<file path="config.mk">
export PLATFORM = ihp-sg13g2
export DESIGN_NAME = motor_pwm_driver
export DESIGN_NICKNAME = d
export VERILOG_FILES = /design/src/rtl/motor_pkg.sv /design/src/rtl/motor_pwm_driver_pwm_gen.sv /design/src/rtl/motor_pwm_driver.sv
export SDC_FILE = /design/constraint.sdc
export NUM_CORES = 1
export LEC_CHECK = 0
export ABC_AREA = 1
export BUFFER_PORTS_ARGS = -buffer_cell sg13g2_buf_2
export CORE_MARGIN = 18
export CORE_UTILIZATION = 60
export CTS_CLUSTER_SIZE = 8
export DETAILED_ROUTE_END_ITERATION = 16
export PLACE_DENSITY = 0.9
export SYNTH_ARGS = -nofsm -noshare
export SYNTH_HDL_FRONTEND = slang
export SYNTH_SLANG_ARGS = --single-unit
</file>
<file path="constraint.sdc">
create_clock -name clk -period 3.28 [get_ports clk]
set_clock_uncertainty 0.2 [all_clocks]
set_input_delay 0.492 -clock clk [delete_from_list [all_inputs] [get_ports clk]]
set_output_delay 0.492 -clock clk [all_outputs]
set_load 0.01 [all_outputs]
</file>
<file path="src/rtl/motor_pkg.sv">
// Shared constants for the operator-panel / motor-driver command pair.
// Latency: n/a (constants and a pure function only).
// Backpressure: n/a.
// Contents: FSM state encodings, duty width, default PWM settings, and the
// saturating target-step helper used wherever the duty target is raised.
package motor_pkg;

  localparam int DUTY_W = 8;

  localparam logic [1:0] ST_IDLE      = 2'd0;
  localparam logic [1:0] ST_RAMP_UP   = 2'd1;
  localparam logic [1:0] ST_RUN       = 2'd2;
  localparam logic [1:0] ST_RAMP_DOWN = 2'd3;

  localparam int PERIOD_DEF    = 250;
  localparam int DUTY_INIT_DEF = 50;
  localparam int DUTY_STEP_DEF = 25;
  localparam int RAMP_DIV_DEF  = 16;

  // Raise a duty target by one step, computed one bit wider so the sum
  // cannot wrap, then clamp to the PWM period (constant-high duty).
  function automatic logic [DUTY_W-1:0] step_target(
    input logic [DUTY_W-1:0] tgt,
    input logic [DUTY_W:0]   step,
    input logic [DUTY_W:0]   limit
  );
    logic [DUTY_W:0] sum;
    sum = {1'b0, tgt} + step;
    if (sum > limit) begin
      sum = limit;
    end
    return sum[DUTY_W-1:0];
  endfunction

endpackage

</file>
<file path="src/rtl/motor_pwm_driver_pwm_gen.sv">
// Fixed-period PWM generator with a period-boundary shadow duty register.
// Latency: duty sampled at counter==PERIOD-1, visible on pwm_out from the next period.
// Backpressure: none; free-running, duty may change at any time without glitching.
// Ports: clk, rst (async active-low), duty [DUTY_W-1:0] in, pwm_out (registered) out.
module pwm_gen
  import motor_pkg::*;
#(
  parameter int PERIOD = PERIOD_DEF
) (
  input  logic              clk,
  input  logic              rst,
  input  logic [DUTY_W-1:0] duty,
  output logic              pwm_out
);

  localparam logic [DUTY_W-1:0] CNT_LAST = DUTY_W'(PERIOD - 1);

  logic [DUTY_W-1:0] cnt_q, cnt_d;
  logic [DUTY_W-1:0] shadow_q, shadow_d;
  logic              pwm_q, pwm_d;
  logic              wrap;

  always_comb begin
    wrap     = (cnt_q == CNT_LAST);
    cnt_d    = wrap ? '0 : cnt_q + DUTY_W'(1);
    // Duty is only captured at the wrap, so a period in progress always
    // completes with the high count it started with.
    shadow_d = wrap ? duty : shadow_q;
    // shadow==0 never satisfies the compare (always low); shadow==PERIOD
    // always does (always high).
    pwm_d    = (cnt_q < shadow_q);
  end

  always_ff @(posedge clk or negedge rst) begin
    if (!rst) begin
      cnt_q    <= '0;
      shadow_q <= '0;
      pwm_q    <= 1'b0;
    end else begin
      cnt_q    <= cnt_d;
      shadow_q <= shadow_d;
      pwm_q    <= pwm_d;
    end
  end

  assign pwm_out = pwm_q;

endmodule

</file>
<file path="src/rtl/motor_pwm_driver.sv">
// Motor-side PWM driver: synchronises run/increase commands, ramps duty toward a target.
// Latency: 3 clk from input pin to FSM action; duty reaches pwm_out at the next period wrap.
// Backpressure: none; increase edges arriving while idle or stopping are dropped.
// Ports: clk, rst (async active-low), motor_running, motor_pwm (async level inputs);
//        pwm_out, duty_level[7:0], target_level[7:0], at_target, stopping outputs.
// Build option: define MOTOR_PWM_SOFTSTOP_EN to ramp duty down on stop; otherwise a
//        stop clears duty immediately and stopping is tied low.
module motor_pwm_driver
  import motor_pkg::*;
#(
  parameter int PERIOD    = PERIOD_DEF,
  parameter int DUTY_INIT = DUTY_INIT_DEF,
  parameter int DUTY_STEP = DUTY_STEP_DEF,
  parameter int RAMP_DIV  = RAMP_DIV_DEF
) (
  input  logic              clk,
  input  logic              rst,
  input  logic              motor_running,
  input  logic              motor_pwm,
  output logic              pwm_out,
  output logic [DUTY_W-1:0] duty_level,
  output logic [DUTY_W-1:0] target_level,
  output logic              at_target,
  output logic              stopping
);

  localparam int CNT_W = (RAMP_DIV > 1) ? $clog2(RAMP_DIV) : 1;
  localparam logic [CNT_W-1:0]  TICK_LAST = CNT_W'(RAMP_DIV - 1);
  localparam logic [DUTY_W-1:0] INIT_V    = DUTY_W'(DUTY_INIT);
  localparam logic [DUTY_W:0]   STEP_V    = (DUTY_W + 1)'(DUTY_STEP);
  localparam logic [DUTY_W:0]   LIMIT_V   = (DUTY_W + 1)'(PERIOD);

  // Input synchronisers; the third increase flop only exists to detect edges.
  logic run_s1_q, run_s2_q;
  logic inc_s1_q, inc_s2_q, inc_s3_q;

  always_ff @(posedge clk or negedge rst) begin
    if (!rst) begin
      run_s1_q <= 1'b0;
      run_s2_q <= 1'b0;
      inc_s1_q <= 1'b0;
      inc_s2_q <= 1'b0;
      inc_s3_q <= 1'b0;
    end else begin
      run_s1_q <= motor_running;
      run_s2_q <= run_s1_q;
      inc_s1_q <= motor_pwm;
      inc_s2_q <= inc_s1_q;
      inc_s3_q <= inc_s2_q;
    end
  end

  logic [1:0]        state_q, state_d;
  logic [DUTY_W-1:0] duty_q, duty_d;
  logic [DUTY_W-1:0] target_q, target_d;
  logic [CNT_W-1:0]  tick_q, tick_d;

  logic              run_s;
  logic              inc_edge;
  logic              tick;
  logic              ramping;
  logic              stop_req;
  logic [DUTY_W-1:0] bumped;

  always_comb begin
    state_d  = state_q;
    duty_d   = duty_q;
    target_d = target_q;

    run_s    = run_s2_q;
    inc_edge = inc_s2_q & ~inc_s3_q;
    tick     = (tick_q == TICK_LAST);
    ramping  = (state_q == ST_RAMP_UP) || (state_q == ST_RAMP_DOWN);
    bumped   = step_target(target_q, STEP_V, LIMIT_V);
    // Dropping run beats any increase edge seen in the same cycle.
    stop_req = !run_s && ((state_q == ST_RAMP_UP) || (state_q == ST_RUN));

    case (state_q)
      ST_IDLE: begin
        duty_d = '0;
        if (run_s) begin
          target_d = INIT_V;
          state_d  = ST_RAMP_UP;
        end
      end
      ST_RAMP_UP: begin
        if (inc_edge) begin
          target_d = bumped;
        end
        // RAMP_UP steps toward the target in either direction: after a
        // restart from a soft stop the duty may sit above DUTY_INIT.
        if (duty_q == target_d) begin
          state_d = ST_RUN;
        end else if (tick) begin
          duty_d = (duty_q < target_d) ? duty_q + DUTY_W'(1) : duty_q - DUTY_W'(1);
        end
      end
      ST_RUN: begin
        // A saturated target does not change, so no ramp is started.
        if (inc_edge && (bumped != target_q)) begin
          target_d = bumped;
          state_d  = ST_RAMP_UP;
        end
      end
`ifdef MOTOR_PWM_SOFTSTOP_EN
      ST_RAMP_DOWN: begin
        if (run_s) begin
          target_d = INIT_V;
          state_d  = ST_RAMP_UP;
        end else if (duty_q == '0) begin
          target_d = '0;
          state_d  = ST_IDLE;
        end else if (tick) begin
          duty_d = duty_q - DUTY_W'(1);
        end
      end
`endif
      default: begin
        state_d  = ST_IDLE;
        duty_d   = '0;
        target_d = '0;
      end
    endcase

    if (stop_req) begin
`ifdef MOTOR_PWM_SOFTSTOP_EN
      duty_d   = duty_q;
      target_d = target_q;
      state_d  = ST_RAMP_DOWN;
`else
      // Hard stop: duty is cleared now, but pwm_out still finishes the
      // current period because pwm_gen only samples duty at its wrap.
      duty_d   = '0;
      target_d = '0;
      state_d  = ST_IDLE;
`endif
    end

    // Ramp timing restarts from zero on every state change.
    if ((state_d != state_q) || tick || !ramping) begin
      tick_d = '0;
    end else begin
      tick_d = tick_q + CNT_W'(1);
    end
  end

  always_ff @(posedge clk or negedge rst) begin
    if (!rst) begin
      state_q  <= ST_IDLE;
      duty_q   <= '0;
      target_q <= '0;
      tick_q   <= '0;
    end else begin
      state_q  <= state_d;
      duty_q   <= duty_d;
      target_q <= target_d;
      tick_q   <= tick_d;
    end
  end

  pwm_gen #(
    .PERIOD (PERIOD)
  ) u_pwm_gen (
    .clk     (clk),
    .rst     (rst),
    .duty    (duty_q),
    .pwm_out (pwm_out)
  );

  assign duty_level   = duty_q;
  assign target_level = target_q;
  assign at_target    = (state_q == ST_RUN) && (duty_q == target_q);
`ifdef MOTOR_PWM_SOFTSTOP_EN
  assign stopping     = (state_q == ST_RAMP_DOWN);
`else
  assign stopping     = 1'b0;
`endif

endmodule
</file>
==> qor.txt, run 1 <==
H-tree depth -> 3
CP peak stage delay -> 0.27 ns
PD cells -> 311.1 nW/um2
crit-path max FO -> 8
DIE HEIGHT -> 126.2 um
share of cells above drive strength 1 -> 0.1348
final worst slack -> 0.3146 ns
WL Metal2 -> 4579 um
CTS sink count -> 44
Yosys reg bits -> 44
Rows -> 23
Final min period -> 2.965 ns
yosys warns -> 1
routed wl Metal4 -> 570 um
Netlist Area Pre-Place -> 4877 um2
global-route wire length before repair -> 15110 um
die area -> 15920 um2
Worst slew margin -> 0.8623
CP endpoint kind -> flop
peak supply drop -> 3.486 mV
Max Cap Violations -> 0
gr ovfl total -> 0
Tap Count -> 0
Hold Worst Slack -> 0.002829 ns
initial antenna violation count -> 0
worst hold path type -> reg2reg
DRT iter0 DRCs -> 197
Port Buffers -> 21
critical path depth in cells -> 28
CP Buf/Inv Count -> 2
area delta synth->final -> 8.296%
Final ANT Viol Nets -> 0
Critical Path RT -> 3.19 ns
worst reg2reg path depth -> 28
leakage dissipation -> 0.1826 uW
HPWL Detailed -> 7196 um
clock tree root buffer cell -> buf_4
Layout Nets -> 410
TritonCTS buffer count -> 9
Pins Over Slew Limit -> 0
vias in the first global route -> 2526
Worst-path clk slew -> 0.04 ns
dpl ws -> 0.3151 ns
synthesized area per cell -> 13.40 um2
Synth Flop Type -> dfrbpq_1
Cells after Synth -> 364
die width -> 126.2 um
overall power -> 1643 uW
final setup vio count -> 0
pin count of the biggest net entering global routing -> 9
Ant. Diodes -> 0
final core occ -> 0.6768
GP Congestion -> 0.5431
Routed WL -> 9169 um
WL per Instance -> 22.47 um
Crit Path Class -> reg2reg
Ports -> 23
type of origin of the critical path -> flop
post-synthesis cell type count -> 30
Slowest-stage cell, CP -> dfrbpq_1
CP delay by family, top -> simple AND/OR/NAND/NOR gates
Initial Util -> 0.6250
max-fanout violation count -> 0
final period utilization -> 0.9041
DR vias/cell -> 6.417
vias -> 2618
commonest non-fill, non-tap cells in the layout -> 72 x nand2_1, 51 x inv_1, 44 x o21ai_1, 44 x dfrbpq_1, 32 x nor2_1
maximum clock frequency -> 337.2 MHz
status -> finished clean
total core area -> 7804 um2
Worst-Skew Late Latency -> 0.23 ns
Fin. Hold Viols -> 0
crit path DAT -> 2.88 ns
Total GRT Usage -> 0.08421
TritonCTS clock tree -> done
Hold Path Depth -> 0
syn nets -> 368
wire length on Metal3 -> 3991 um
Clock Path Buffers -> 2
drt drc -> 0
Least-Margin Pin Slew -> 0.3452 ns
first-pass iteration count of the detailed router -> 4
post-synthesis sequential area ratio -> 0.4420
commonest non-fill, non-tap cell in the layout -> nand2_1
CTS hold repair buffers -> 0
## power breakdown
part           switching (uW)  total (uW)  internal, uW
registers                60.5         859           798
clock network             115         219           104
logic                     356         565           209
## worst paths after layout
path,slack [ns],from,end
setup / recovery,0.31,target_level[1],duty_level[7]
max in group asynchronous,1.92,rst,target_level[3]
hold / removal,0.003,inc_s1_q,inc_s2_q
hold reg to reg,0.003,inc_s1_q,inc_s2_q
setup reg to reg,0.31,target_level[1],duty_level[7]
min in group asynchronous,0.28,rst,tick_q[0]
## synthesized netlist by cell type (2+ instances only)
master / number / share of area
buf_1: 2 / 0.0030
o21ai_1: 44 / 0.082
nor4_1: 2 / 0.0045
and3_1: 2 / 0.0052
dfrbpq_1: 44 / 0.44
nand3_1: 31 / 0.058
nand2_2: 11 / 0.025
xnor2_1: 11 / 0.033
nand2_1: 72 / 0.11
a221oi_1: 2 / 0.0060
nor2_2: 3 / 0.0067
nor2b_2: 2 / 0.0052
nand2b_1: 4 / 0.0074
a21oi_2: 3 / 0.0089
inv_1: 47 / 0.052
a22oi_1: 10 / 0.022
nand4_1: 3 / 0.0067
a21oi_1: 13 / 0.024
nor2_1: 32 / 0.048
nor3_1: 9 / 0.017
nor2b_1: 8 / 0.015
## metal layers
| layer | part of all wire | vias to the layer above | global-route usage |
|---|---|---|---|
| Metal3 | 0.44 | 111 | 0.1273 |
| Metal2 | 0.50 | 1178 | 0.2186 |
| Metal5 | 0.0031 | - | 0 |
| Metal4 | 0.062 | 6 | 0.003015 |
| Metal1 | - | 1323 | - |
## area by class of cell
cell class                      count  area (um2)
Timing Repair Buffer               34       290.3
Sequential cell                    44        2156
Clock inverter                      4       21.77
Clock buffer                        9       130.6
Inverter                           48       263.1
Multi-Input combinational cell    268        2413
Fill cell                         391        2522
Tie cell                            1       7.258
## registers in the layout, indices dropped and copies added (netlist names)
register and flops:
run_s1_q 1, inc_s2_q 1, state_q 2, u_pwm_gen.cnt_q 8
u_pwm_gen.shadow_q 8, inc_s3_q 1, duty_level 8, target_level 8
inc_s1_q 1, tick_q 4, u_pwm_gen.pwm_out 1, run_s 1
## kinds of logic (layout without fill, tap and decap cells)
family,count (synthesis),after routing,synth area share
other,1,1,0.001488
flip-flops,44,44,0.4420
buffers and inverters,51,95,0.06176
XOR/XNOR,11,11,0.03274
AND/OR/NAND/NOR,184,184,0.3162
AO/OA/AOI/OAI,73,73,0.1458
## what timing repair did
| action | 4_1_cts | 5_1_grt |
|---|---|---|
| setup endpoints to repair | 0 | 6 |
| setup buffers | 0 | 2 |
| hold endpoints to repair | 0 | 0 |
| gates resized for setup | 0 | 1 |
## per-stage QoR
step	instance area, um2	std cells	setup TNS, ns
final	5282	408	0
after global routing	5282	408	-0.003097
after CTS	5264	406	0
after detailed placement	5111	393	0
after global placement	5111	393	0
after floorplan	4877	364	0
Power figures use the tool's default switching activity.
==> run 2, diff against run 1 <==
- BUFFER_PORTS_ARGS: -buffer_cell sg13g2_buf_2 -> -buffer_cell sg13g2_buf_4
- CORE_MARGIN: 18 -> unset
==> qor.txt, run 2 (synthesized netlist as in run 1, its figures left out) <==
status -> complete, but fails checks (was finished clean)
violated checks -> negative hold slack
Metal2 GRT Util -> 0.2247 (was 0.2186)
PD cells -> 311.1 nW/um2 (about the same)
final setup vio count -> 0 (unchanged)
die area -> 15670 um2 (was 15920 um2)
vias in the first global route -> 2488 (was 2526)
Layout Nets -> 409 (was 410)
R2R Setup Slk -> 0.28 ns (was 0.31 ns)
DIE HEIGHT -> 125.2 um (was 126.2 um)
wire length on Metal3 -> 4054 um (was 3991 um)
initial antenna violation count -> 0 (unchanged)
Critical Path RT -> 3.20 ns (was 3.19 ns)
Initial Util -> 0.6250 (unchanged)
Final min period -> 2.997 ns (was 2.965 ns)
DRT iter0 DRCs -> 249 (was 197)
type of origin of the critical path -> flop (unchanged)
global-route wire length before repair -> 15270 um (was 15110 um)
final period utilization -> 0.9137 (was 0.9041)
Port Buffers -> 21 (unchanged)
gr ovfl total -> 0 (unchanged)
GP Congestion -> 0.5252 (was 0.5431)
RSZ-0062 raised after global routing -> no
Hold Worst Slack -> -0.0003905 ns (was 0.002829 ns)
Metal4 Use GR -> 0.0006088 (was 0.003015)
share of cells above drive strength 1 -> 0.1278 (was 0.1348)
Rows -> 23 (unchanged)
Tap Count -> 0 (unchanged)
TritonCTS clock tree -> done (unchanged)
WL Metal2 -> 4719 um (was 4579 um)
Layout fillers -> 380 (was 391)
worst hold path type -> reg2reg (unchanged)
Hold Path Depth -> 0 (unchanged)
HPWL Detailed -> 7401 um (was 7196 um)
worst reg2reg path depth -> 26 (was 28)
Fin. Hold Viols -> 1 (was 0)
routed wl Metal4 -> 521 um (was 570 um)
Worst slew margin -> 0.8771 (was 0.8623)
Pins Over Slew Limit -> 0 (unchanged)
Routed WL -> 9300 um (was 9169 um)
Clock Path Buffers -> 2 (unchanged)
CP endpoint kind -> flop (unchanged)
pin count of the biggest net entering global routing -> 9 (unchanged)
total core area -> 7804 um2 (unchanged)
die width -> 125.2 um (was 126.2 um)
Crit Path Class -> reg2reg (unchanged)
leakage dissipation -> 0.1819 uW (was 0.1826 uW)
Post-CTS Resized -> 0 (unchanged)
first-pass iteration count of the detailed router -> 4 (unchanged)
clock tree root buffer cell -> buf_4 (unchanged)
DR vias/cell -> 6.366 (was 6.417)
CTS sink count -> 44 (unchanged)
Total GRT Usage -> 0.08633 (was 0.08421)
H-tree depth -> 3 (unchanged)
final core occ -> 0.6898 (was 0.6768)
maximum clock frequency -> 333.7 MHz (was 337.2 MHz)
Least-Margin Pin Slew -> 0.3083 ns (was 0.3452 ns)
Ant. Diodes -> 0 (unchanged)
max-fanout violation count -> 0 (unchanged)
vias -> 2591 (was 2618)
Final ANT Viol Nets -> 0 (unchanged)
Worst-path clk slew -> 0.05 ns (was 0.04 ns)
Max Cap Violations -> 0 (unchanged)
area delta synth->final -> 10.38% (was 8.296%)
global route hottest layer -> Metal2 (unchanged)
commonest non-fill, non-tap cell in the layout -> nand2_1 (unchanged)
Worst-Skew Late Latency -> 0.24 ns (was 0.23 ns)
commonest non-fill, non-tap cells in the layout -> 72 x nand2_1, 51 x inv_1, 44 x o21ai_1, 44 x dfrbpq_1, 32 x nor2_1 (unchanged)
drt drc -> 0 (unchanged)
TritonCTS buffer count -> 9 (unchanged)
WL per Instance -> 22.85 um (was 22.47 um)
crit path DAT -> 2.92 ns (was 2.88 ns)
Metal3 Use GR -> 0.1318 (was 0.1273)
peak supply drop -> 3.394 mV (was 3.486 mV)
crit-path max FO -> 8 (unchanged)
Ports -> 23 (unchanged)
setup TNS -> 0 ns (unchanged)
[run 2: cell type report]
cell class                 instances  area [um2]  area share
timing repair buffer              33       391.9     0.07280
tie                                1       7.258    0.001348
sequential                        44        2156      0.4004
clock buffer                       9       130.6     0.02427
inverter                          48       263.1     0.04887
multi-input combinational        268        2413      0.4483
clock inverter                     4       21.77    0.004044
[run 2: routing by layer]
metal,part of all wire,vias to the layer above
Metal4,0.056,2
Metal3,0.44,111
Metal2,0.51,1154
Metal1,-,1324
Metal5,0.00043,-
[run 2: where the power goes]
part,switching (uW),internal [uW]
Clock,124,105
Sequential,64.2,798
Combinational,358,226
Total,547,1130
[run 2: what timing repair did]
item                                    in CTS  in global routing
endpoints found under the setup margin       0                  1
setup buffers                                0                  1
hold buffers                                 0                  0
[run 2: path summary, 6_finish.rpt]
path	from	end
max in group asynchronous	rst	inc_s3_q
min reg2reg	inc_s1_q	inc_s2_q
min in group asynchronous	rst	u_pwm_gen.shadow_q[5]
min	inc_s1_q	inc_s2_q
max reg2reg	target_level[1]	duty_level[6]
max	target_level[1]	duty_level[6]
[run 2: worst max-delay path, stage by stage, from the launching register on]
cell and delay, ns:
dfrbpq_1 0.28, nand3_1 0.20, buf_1 0.14, nand3_1 0.06, nand3_1 0.11, nor2_2 0.08, nand3_1 0.10, nand2_2 0.06
nand2_2 0.09, buf_1 0.13, nand3_1 0.07, nand2_1 0.07, nand2_1 0.05, nand2_1 0.07, nor3_2 0.12, nand2_2 0.09
nand2_2 0.05, buf_1 0.18, inv_1 0.08, nor2_1 0.09, nor2_1 0.08, nand3_1 0.06, nand2_2 0.07, o21ai_1 0.11
xnor2_1 0.12, nand2_1 0.06, nand2_1 0.04
[run 2: metrics by stage]
stage	power, uW	setup WS (ns)	instances	area, um2
floorplan	1254	0.7201	364	4877
global placement	1426	0.4911	393	5224
detailed placement	1441	0.3463	393	5224
CTS	1670	0.3319	406	5376
global route	1764	0.04091	407	5383
finish	1675	0.2830	407	5383
==> run 3, diff against run 2 <==
- BUFFER_PORTS_ARGS: -buffer_cell sg13g2_buf_4 -> -buffer_cell sg13g2_buf_2
- CORE_UTILIZATION: 60 -> 55
- PLACE_DENSITY: 0.9 -> 0.76
==> qor.txt, run 3 (synthesized netlist as in run 1, its figures left out) <==
Hold Worst Slack -> -0.002038 ns (was -0.0003905 ns)
violated checks -> negative hold slack (unchanged)
Critical R2R Launch -> target_level[1] (unchanged)
final period utilization -> 0.9136 (was 0.9137)
CP peak stage delay -> 0.28 ns (about the same)
Tap Count -> 0 (unchanged)
TritonCTS buffer count -> 9 (unchanged)
leakage dissipation -> 0.2211 uW (was 0.1819 uW)
Ports -> 23 (unchanged)
Layout fillers -> 461 (was 380)
RSZ-0062 raised after global routing -> no (unchanged)
total core area -> 8491 um2 (was 7804 um2)
GP Congestion -> 0.4855 (was 0.5252)
PD cells -> 310.5 nW/um2 (was 311.1 nW/um2)
maximum clock frequency -> 333.7 MHz (about the same)
Crit Path Class -> reg2reg (unchanged)
gr ovfl total -> 0 (unchanged)
Layout Nets -> 413 (was 409)
status -> complete, but fails checks (unchanged)
Worst-path clk slew -> 0.05 ns (about the same)
CP startpoint -> target_level[1] (unchanged)
Worst-Skew Late Latency -> 0.23 ns (was 0.24 ns)
vias in the first global route -> 2516 (was 2488)
overall power -> 1650 uW (was 1675 uW)
die area -> 16680 um2 (was 15670 um2)
commonest non-fill, non-tap cell in the layout -> nand2_1 (unchanged)
Pins Over Slew Limit -> 0 (unchanged)
Initial Util -> 0.5744 (was 0.6250)
Final ANT Viol Nets -> 0 (unchanged)
Ant. Diodes -> 0 (unchanged)
CP endpoint kind -> flop (unchanged)
crit path DAT -> 2.91 ns (was 2.92 ns)
initial antenna violation count -> 0 (unchanged)
Port Buffers -> 21 (unchanged)
share of cells above drive strength 1 -> 0.1338 (was 0.1278)
design area -> 5313 um2 (was 5383 um2)
DR vias/cell -> 6.200 (was 6.366)
Rows -> 24 (was 23)
global-route wire length before repair -> 15250 um (was 15270 um)
die width -> 129.2 um (was 125.2 um)
H-tree depth -> 3 (unchanged)
crit-path max FO -> 8 (unchanged)
first-pass iteration count of the detailed router -> 4 (unchanged)
peak supply drop -> 3.012 mV (was 3.394 mV)
worst hold path type -> reg2reg (unchanged)
pin count of the biggest net entering global routing -> 9 (unchanged)
Least-Margin Pin Slew -> 0.2798 ns (was 0.3083 ns)
TritonCTS clock tree -> done (unchanged)
Final min period -> 2.997 ns (about the same)
Routed WL -> 9391 um (was 9300 um)
Fin. Hold Viols -> 1 (unchanged)
HPWL Detailed -> 7364 um (was 7401 um)
Placed Area -> 5118 um2 (was 5224 um2)
WL per Instance -> 22.85 um (about the same)
Total GRT Usage -> 0.08353 (was 0.08633)
drt drc -> 0 (unchanged)
Slowest-stage cell, CP -> dfrbpq_1 (unchanged)
Clock Path Buffers -> 2 (unchanged)
CTS sink count -> 44 (unchanged)
Max Cap Violations -> 0 (unchanged)
Worst slew margin -> 0.8884 (was 0.8771)
commonest non-fill, non-tap cells in the layout -> 72 x nand2_1, 51 x inv_1, 44 x o21ai_1, 44 x dfrbpq_1, 32 x nor2_1 (unchanged)
max-fanout violation count -> 0 (unchanged)
Top cell by count, worst path -> nand2_1 (was nand3_1)
area delta synth->final -> 8.929% (was 10.38%)
setup TNS -> 0 ns (unchanged)
clock tree root buffer cell -> buf_4 (unchanged)
type of origin of the critical path -> flop (unchanged)
DRT iter0 DRCs -> 198 (was 249)
final setup vio count -> 0 (unchanged)
vias -> 2548 (was 2591)
DIE HEIGHT -> 129.2 um (was 125.2 um)
Critical Path RT -> 3.19 ns (was 3.20 ns)
hold path start -> run_s1_q (was inc_s1_q)
## run 3: cell count changes in the layout (fill, tap and decap cells not counted)
| cell | delta |
|---|---|
| buf_2 | +24 |
| buf_4 | -21 |
| dlygate4sd3_1 | +1 |
## run 3: power breakdown
group	total, uW	switching, uW	internal (uW)
clock	227	122	105
combinational	566	358	208
sequential	857	58.8	798
total	1650	539	1110
## run 3: per-layer routing
| metal | global-route usage | vias up | routed length (um) |
|---|---|---|---|
| Metal1 | - | 1330 | - |
| Metal2 | 0.2020 | 1133 | 4351 |
| Metal3 | 0.1373 | 83 | 4504 |
| Metal4 | 0.002585 | 2 | 506 |
| Metal5 | 0 | - | 28 |
## run 3: repair_timing
| item | in CTS | in global routing |
|---|---|---|
| hold endpoints to repair | 1 | 0 |
| setup endpoints to repair | 0 | 7 |
| setup buffers | 0 | 3 |
| hold buffers | 1 | 0 |
| gates resized for setup | 0 | 1 |
## run 3: final cells by class
cell class	instances	area [um2]	area share
clock buffer	9	130.6	0.02459
multi-input combinational	268	2413	0.4542
clock inverter	4	21.77	0.004098
inverter	48	263.1	0.04952
sequential	44	2156	0.4057
tie	1	7.258	0.001366
timing repair buffer	37	321.1	0.06045
## run 3: per-stage QoR
stage | utilization | hold WS, ns | worst slack, ns | cells
CTS | 0.6227 | 0.0002766 | 0.1952 | 408
floorplan | - | -0.01642 | 0.7201 | 364
global route | 0.6256 | 0.008472 | 0.04047 | 411
global placement | 0.6028 | -0.01420 | 0.3814 | 394
finish | 0.6256 | -0.002038 | 0.2834 | 411
detailed placement | 0.6028 | -0.01342 | 0.2389 | 394
## run 3: worst paths after layout
check	slack [ns]	to	cells after the start
min	-0.002	run_s	0
min in group asynchronous	0.27	duty_level[5]	1
max in group asynchronous	2.07	inc_s2_q	3
min reg2reg	-0.002	run_s	0
max reg2reg	0.28	duty_level[7]	27
max	0.28	duty_level[7]	27
## run 3: critical path, delay by kind of cell (launching register included)
family	cells	cell delay, ns
xor gates and xnor gates	1	0.19
and+or+nand+nor	23	1.82
DFF	1	0.28
buffers and inverters	3	0.36
